**config.mk**
```make
export PLATFORM = ihp-sg13g2
export DESIGN_NAME = pwm_duty_ctrl_flat
export DESIGN_NICKNAME = d
export VERILOG_FILES = /design/src/rtl/pwm_duty_ctrl_if.sv /design/src/rtl/pwm_duty_ctrl.sv /design/src/flat_wrapper.sv
export SDC_FILE = /design/constraint.sdc
export NUM_CORES = 1
export LEC_CHECK = 0
export BUFFER_PORTS_ARGS = -buffer_cell sg13g2_buf_2
export CAP_MARGIN = 20
export CORE_AREA = 20 20 115 118
export DETAILED_ROUTE_END_ITERATION = 8
export DIE_AREA = 0 0 135 138
export GPL_ROUTABILITY_DRIVEN = 0
export GPL_TIMING_DRIVEN = 0
export PLACE_DENSITY = 0.82
export SKIP_CTS_REPAIR_TIMING = 1
export SYNTH_ARGS = -nofsm -noshare
export SYNTH_HDL_FRONTEND = slang
export SYNTH_SLANG_ARGS = --single-unit
```
**constraint.sdc**
```tcl
create_clock -name clk -period 2 [get_ports clk]
set_input_delay 0.3 -clock clk [delete_from_list [all_inputs] [get_ports clk]]
set_output_delay 0.3 -clock clk [all_outputs]
set_load 0.005 [all_outputs]
```
**src/rtl/pwm_duty_ctrl_if.sv**
```systemverilog
// Command handshake bundle for pwm_duty_ctrl: target duty and ramp/immediate mode.
interface pwm_duty_ctrl_if;
  logic       cmd_valid;
  logic       cmd_ready;
  logic [7:0] cmd_duty;
  logic       cmd_ramp;

  modport master (output cmd_valid, output cmd_duty, output cmd_ramp, input cmd_ready);
  modport slave  (input cmd_valid, input cmd_duty, input cmd_ramp, output cmd_ready);
endinterface

```
**src/rtl/pwm_duty_ctrl.sv**
```systemverilog
// Period counter and boundary-synchronous duty sequencer for an 8-bit PWM generator.
// Optional macro PWM_DUTY_CTRL_RETARGET_EN: accept new commands while ramping.
module pwm_duty_ctrl #(
  parameter int unsigned RAMP_STEP        = 1,
  parameter int unsigned PERIODS_PER_STEP = 1
) (
  input  logic          clk,
  input  logic          rst_n,
  pwm_duty_ctrl_if.slave cmd,
  output logic [7:0]    duty_out,
  output logic [7:0]    pwm_cnt,
  output logic          period_start,
  output logic          busy,
  output logic          done
);

  typedef enum logic [1:0] {IDLE, LOAD, RAMP} state_t;

  localparam logic [7:0] STEP_LAST = 8'(PERIODS_PER_STEP - 1);
  localparam logic [8:0] STEP9     = 9'(RAMP_STEP);

  state_t     state, state_next;
  logic [7:0] target, target_next;
  logic [7:0] step_cnt, step_next;
  logic [7:0] duty_next;
  logic       done_next;
  logic       boundary;
  logic       accept;
  logic [8:0] up_sum, dn_diff;
  logic [7:0] ramped;

  assign boundary     = (pwm_cnt == 8'hFF);
  assign period_start = (pwm_cnt == 8'h00);
  assign busy         = (state != IDLE);
  assign accept       = cmd.cmd_valid & cmd.cmd_ready;

`ifdef PWM_DUTY_CTRL_RETARGET_EN
  assign cmd.cmd_ready = (state == IDLE) || (state == RAMP);
`else
  assign cmd.cmd_ready = (state == IDLE);
`endif

  // 9-bit arithmetic so a step can neither overshoot the target nor wrap.
  always_comb begin
    up_sum  = {1'b0, duty_out} + STEP9;
    dn_diff = {1'b0, duty_out} - STEP9;
    if (target > duty_out)
      ramped = (up_sum >= {1'b0, target}) ? target : up_sum[7:0];
    else
      ramped = (dn_diff[8] || (dn_diff[7:0] <= target)) ? target : dn_diff[7:0];
  end

  always_comb begin
    state_next  = state;
    duty_next   = duty_out;
    target_next = target;
    step_next   = step_cnt;
    done_next   = 1'b0;
    unique case (state)
      IDLE: begin
        if (accept) begin
          target_next = cmd.cmd_duty;
          step_next   = '0;
          state_next  = cmd.cmd_ramp ? RAMP : LOAD;
        end
      end
      LOAD: begin
        if (boundary) begin
          duty_next  = target;
          done_next  = 1'b1;
          state_next = IDLE;
        end
      end
      RAMP: begin
`ifdef PWM_DUTY_CTRL_RETARGET_EN
        // A retarget takes priority over a coincident boundary step.
        if (accept) begin
          target_next = cmd.cmd_duty;
          step_next   = '0;
          state_next  = cmd.cmd_ramp ? RAMP : LOAD;
        end else
`endif
        if (boundary) begin
          if (step_cnt == STEP_LAST) begin
            step_next = '0;
            duty_next = ramped;
            if (ramped == target) begin
              done_next  = 1'b1;
              state_next = IDLE;
            end
          end else begin
            step_next = step_cnt + 8'd1;
          end
        end
      end
      default: state_next = IDLE;
    endcase
  end

  always_ff @(posedge clk or negedge rst_n) begin
    if (!rst_n) begin
      state    <= IDLE;
      pwm_cnt  <= '0;
      duty_out <= '0;
      target   <= '0;
      step_cnt <= '0;
      done     <= 1'b0;
    end else begin
      state    <= state_next;
      pwm_cnt  <= pwm_cnt + 8'd1;
      duty_out <= duty_next;
      target   <= target_next;
      step_cnt <= step_next;
      done     <= done_next;
    end
  end

endmodule

```
**src/flat_wrapper.sv**
```systemverilog
// flat-port wrapper written by rule: the top's interface ports become plain ports
module pwm_duty_ctrl_flat 
#(
  parameter int unsigned RAMP_STEP        = 1,
  parameter int unsigned PERIODS_PER_STEP = 1
)
  (clk, rst_n, duty_out, pwm_cnt, period_start, busy, done, cmd_cmd_valid, cmd_cmd_duty, cmd_cmd_ramp, cmd_cmd_ready);
  pwm_duty_ctrl_if cmd_i ();
  input  logic clk;
  input  logic rst_n;
  output logic [7:0] duty_out;
  output logic [7:0] pwm_cnt;
  output logic period_start;
  output logic busy;
  output logic done;
  input wire logic [$bits(cmd_i.cmd_valid)-1:0] cmd_cmd_valid;
  input wire logic [$bits(cmd_i.cmd_duty)-1:0] cmd_cmd_duty;
  input wire logic [$bits(cmd_i.cmd_ramp)-1:0] cmd_cmd_ramp;
  output wire logic [$bits(cmd_i.cmd_ready)-1:0] cmd_cmd_ready;
  assign cmd_i.cmd_valid = cmd_cmd_valid;
  assign cmd_i.cmd_duty = cmd_cmd_duty;
  assign cmd_i.cmd_ramp = cmd_cmd_ramp;
  assign cmd_cmd_ready = cmd_i.cmd_ready;
  pwm_duty_ctrl #(.RAMP_STEP(RAMP_STEP), .PERIODS_PER_STEP(PERIODS_PER_STEP)) u_core (.clk(clk), .rst_n(rst_n), .cmd(cmd_i), .duty_out(duty_out), .pwm_cnt(pwm_cnt), .period_start(period_start), .busy(busy), .done(done));
endmodule
```
Word level (Yosys, flattened, before mapping)
Cells that the tools add are included.
Widths: inputs -> output; s select.

storage, ports and cells
  word-level logic and storage cells = 57
  bits in registers = 35
  output and inout bits = 20

cells by class
  magnitude comparators = 3
  mux-type cells = 23
  add/subtract/negate cells = 4
  reduce and logical (&&, ||, !) cells = 11
  equal/unequal tests = 9
  bitwise operators = 1

operators with widths
  cell                 count
  $mux 8               9
  $pmux 8 s2           2
  $add 8x1->8 const B  2
  $logic_not 8->1      2
  $mux 2               6
  $add 8x1->9 const B  1
  $ge 9x8->1           1
  $sub 8x1->9 const B  1
  $eq 8x8->1           1
  $eq 8x8->1 const B   1
  $gt 8x8->1           1
  $le 8x8->1           1
  $ne 2x1->1 const B   4
  $pmux 2 s3           1
  $reduce_bool 2->1    3
  $reduce_and 5->1     1
  $mux 1               4
  $reduce_and 4->1     1
  $reduce_and 3->1     1
  $eq 2x1->1 const B   1
  $eq 2x2->1 const B   1
  $logic_not 2->1      1
  $ne 2x2->1 const B   1
  $pmux 1 s2           1
  3 further kinds      3

Depth between registers and ports, before layout
  depth in word-level cells = 10
  mapped depth = 15

Least setup slack after synthesis
OpenSTA, ideal clock, no wires.

  path kind = register to register
  start point = register u_core.duty_out[3]
  end point = register u_core.duty_out[6]
  cell stages (with the launch flop) = 13
  setup slack = 262 ps
  arrival time = 1609 ps
  period minus slack after synthesis = 1738 ps
  buffers on the path = 4
  library setup time = 129 ps
  cell sequence = dfrbpq_1 buf_8 and4_1 buf_8 nand4_1 a221oi_1 a21o_1 o21ai_1 buf_4 buf_4 mux4_1 a221oi_1 a21oi_1

on the way
  longest elaborated chain between the ends = 8
  elaborated cells on any way between the ends = 12
  classes of those cells = add/sub: 2; order compare: 3; mux: 6; reduce/logical: 1

RTL lines
  item                    RTL line              source
  from (decl)             pwm_duty_ctrl.sv:10   output logic [7:0] duty_out,
  from (signal assigned)  pwm_duty_ctrl.sv:111  duty_out <= duty_next;
  $sub 8x1->9             pwm_duty_ctrl.sv:46   dn_diff = {1'b0, duty_out} - STEP9;
  $le 8x8->1              pwm_duty_ctrl.sv:50   ramped = (dn_diff[8] || (dn_diff[7:0] <= target)) ? target : dn_diff[7:0];
  $logic_or 1x1->1        pwm_duty_ctrl.sv:50
  $mux 8                  pwm_duty_ctrl.sv:50
  $mux 8 *                pwm_duty_ctrl.sv:47   if (target > duty_out)
  $mux 8 *                pwm_duty_ctrl.sv:84   if (step_cnt == STEP_LAST) begin
  $mux 8 *                pwm_duty_ctrl.sv:83   if (boundary) begin
  $pmux 8 s2 *            pwm_duty_ctrl.sv:59   unique case (state)

Mark *: on every way between the ends. The rest lies on a longest branch, timed or not. The select of a mux whose other input is x is not followed.
A chain may end at the register's enable or synchronous reset.

Worst setup path in the final report
  start point = register u_core.duty_out[3]
  end point = register u_core.done

on the way
  longest elaborated chain between the ends = 10
  elaborated cells on any way between the ends = 14
  classes of those cells = add/sub: 2; order compare: 3; eq/ne: 1; mux: 7; reduce/logical: 1

RTL lines
  item                  RTL line              source
  $sub 8x1->9           pwm_duty_ctrl.sv:46
  $le 8x8->1            pwm_duty_ctrl.sv:50
  $logic_or 1x1->1      pwm_duty_ctrl.sv:50
  $mux 8                pwm_duty_ctrl.sv:50
  $mux 8 *              pwm_duty_ctrl.sv:47
  $eq 8x8->1 *          pwm_duty_ctrl.sv:87   if (ramped == target) begin
  $mux 1 *              pwm_duty_ctrl.sv:87
  $mux 1 *              pwm_duty_ctrl.sv:84
  $mux 1 *              pwm_duty_ctrl.sv:83
  $pmux 1 s2 *          pwm_duty_ctrl.sv:59
  net u_core.done_next  pwm_duty_ctrl.sv:26   logic done_next;
  to (signal assigned)  pwm_duty_ctrl.sv:114  done <= done_next;
  to (decl)             pwm_duty_ctrl.sv:14   output logic done

Mark *: on every way through the listed nets, which the timed path passes. The rest lies on a longest branch.

==> impl_metrics.ini <==
[critical_path]
worstRegToRegCells = 15
r2r-start = u_core.duty_out[3]
cp-end-kind = flop
cp_max_fo = 8
start_kind = flop
timing.rr.end = u_core.done
worst-setup-path-type = reg -> reg
rrSetupSlack_ns = -0.19
critPathArrivalTime_ns = 2.30
crit_required_ns = 2.11

[timing]
slew_headroom = 0.8836
fmaxAchievable_mhz = 456.4
setup_viol = 9
drv_fanout = 0
hold_viol = 0
min_period_ns = 2.191
worst_pin_slew_ns = 0.2917
fin_ws_ns = -0.1910
maxSlewViolCount = 0
period_share = 1.095
rsz0062_at_grt = true
skew_ns = 0.007423

[synthesis]
syn_area_per_cell_um2 = 13.31
synth_comb_area_leader = simple AND/OR/NAND/NOR gates
yosysTopAreaCellShare = 0.3196
synthTopCellsByCount = 48 x o21ai_1, 40 x nor2_1, 35 x dfrbpq_1
synth_compound_area_frac = 0.2164
synth.distinct_cells = 34
synth_warnings = 1
yosysMostFrequentCell = o21ai_1
synth_top_area_cell = dfrbpq_1
postSynthCellCount = 403
synth_top_flop_cell = dfrbpq_1
yosys.area_share.simple = 0.2794
synth_xor_area_frac = 0.06494
synthTopCellsByArea = dfrbpq_1 32%, o21ai_1 8.1%, nor2_1 5.4%
synth_nets = 415
syn-cell-area_um2 = 5365
synthMuxAreaShare = 0.02739
yosysSeqAreaShare = 0.3196
synth-seq-cells = 35

[clocking]
cts_buffers = 9
clockBufferDepth = 2
clk_pin_slew_ns = 0.05
clk_latency_ns = 0.23
cts.sinks = 35
cts_tree = done
cts_root_buf = buf_4
cts_htree_levels = 3

[drt]
metal3_length_um = 5240
wl_metal4_um = 1223
firstDrtPassIters = 4
avgRoutedWirePerCell_um = 25.96
drt-total-wl_um = 13290
vias_per_cell = 6.768
drc = 0
topRoutingLayerUsed = Metal5
drt_iter0_drc = 360
wl_metal2_um = 6823
route.antenna.remaining_nets = 0
vias = 3465

[power_and_ir_drop]
p_int_uw = 1678
p_comb_frac = 0.416
power_density_nw_per_um2 = 374.4
power_frac_seq = 0.442
p_sw_uw = 816.3
leakage_uw = 0.1885
p_clk_frac = 0.142
sw_frac_of_total = 0.3273
ir_worst_vdd_v = 0.007274

[floorplan]
die_height_um = 138
die_area_um2 = 18630
die_w_um = 135
initial_core_util = 0.6004
core_um2 = 8936
boundaryPins = 32
nWellTaps = 0
num_rows = 25

[hold_path]
min-delay-start = cmd_cmd_duty[1]
hold_path_class = in -> reg
min_to = u_core.target[1]
hold_path_depth = 3

[placement]
hpwl_um = 9418
placed_cell_area_um2 = 5857
place_inst = 463
port_buffers = 31

[grt]
grt_max_degree = 9
overflow = 0
grt_antenna_before_repair = 0
grt_pass1_vias = 3066
grt_pass1_wl_um = 19100
grt_util_all_layers = 0.08930

[cells_and_area]
final_cell_area_um2 = 6662
fin_cells = 512
fillers = 414
antennaDiodeCount = 0
syn_to_final_growth_pct = 24.18
drive_gt1_frac = 0.1953
final_nets = 521

[flow_run]
maxCapViolCount = 0

[status]
status = complete, but fails checks
failed_checks = negative setup slack
-- cell families (layout without fill, tap and decap cells) --
family / count (synthesis) / in the layout
compound gates: 112 / 112
xor+xnor: 24 / 24
buf+inv: 55 / 164
flops: 35 / 35
mux: 7 / 7
simple gates: 170 / 170
-- registers in the layout (all words and copies together), names as in the netlist --
name	cells
u_core.pwm_cnt	8
u_core.target	8
u_core.done	1
u_core.state	2
u_core.step_cnt	8
u_core.duty_out	8
-- placed cells by master, fill, tap and decap left out, types with 3 or more instances in the layout --
cell,count
a21o_1,10
a21oi_1,23
a21oi_2,3
a221oi_1,16
a22oi_1,12
and2_1,10
and4_1,4
buf_1,62
buf_16,7
buf_2,49
buf_4,14
buf_8,8
dfrbpq_1,32
dfrbpq_2,3
inv_1,20
inv_2,4
mux2_1,6
nand2_1,33
nand2b_1,11
nand3_1,16
nand4_1,5
nor2_1,39
nor2_2,4
nor2b_1,10
nor3_1,14
nor3_2,3
nor4_1,6
o21ai_1,48
or2_1,4
xnor2_1,15
xor2_1,9
-- worst max path at each step --
stage | from | endpoint | slack, ns | depth (start not counted)
floorplan | u_core.duty_out[3] | u_core.duty_out[6] | 0.26 | 12
detailed placement | u_core.duty_out[2] | u_core.done | -0.60 | 17
finish | u_core.duty_out[3] | u_core.done | -0.19 | 15
global placement | u_core.duty_out[0] | u_core.duty_out[6] | -0.04 | 12
global route | u_core.duty_out[0] | u_core.done | -0.35 | 18
CTS | u_core.duty_out[2] | u_core.done | -0.63 | 17
-- metrics by stage --
stage,utilization,hold slack [ns],power (uW),setup slack (ns),setup TNS [ns]
final,0.7456,0.2289,2494,-0.1910,-1.030
after floorplan,-,0.2860,1747,0.2623,0
after global placement,0.6319,0.2893,1945,-0.03518,-0.04349
after CTS,0.6731,0.2152,2356,-0.6275,-4.554
after detailed placement,0.6554,0.3007,2005,-0.5995,-4.380
after global routing,0.7456,0.2115,2615,-0.3549,-2.013
-- metal layers --
layer	vias to the layer above	GRT usage
Metal1	1651	-
Metal2	1593	0.2388
Metal3	219	0.1291
Metal4	2	0.001234
Metal5	-	0
-- cell type report --
type,count,area [um^2],area share
Timing Repair Buffer,96,1052,0.1580
Inverter,19,110.7,0.01661
Sequential cell,35,1720,0.2582
Buffer,35,420.9,0.06318
Multi-Input combinational cell,313,3201,0.4804
Clock buffer,9,130.6,0.01961
Clock inverter,5,27.22,0.004085
-- power by group through the flow --
stage	combinational, uW	sequential (uW)	clock [uW]
floorplan	646	1100	0
global placement	840	1110	0
detailed placement	896	1110	0
CTS	901	1100	358
global route	1120	1110	384
finish	1040	1100	355
-- worst max-delay path: stages, from the launching register on --
cell and delay [ns]:
dfrbpq_2 0.21, buf_16 0.08, or4_1 0.26, buf_8 0.11, buf_16 0.07, o21ai_1 0.11
a21o_1 0.13, nand3_1 0.08, o21ai_1 0.20, nor2_2 0.14, buf_8 0.11, buf_16 0.07
o21ai_1 0.05, nand4_1 0.17, a21oi_1 0.13, a21o_1 0.13
Power figures use the tool's default switching activity.
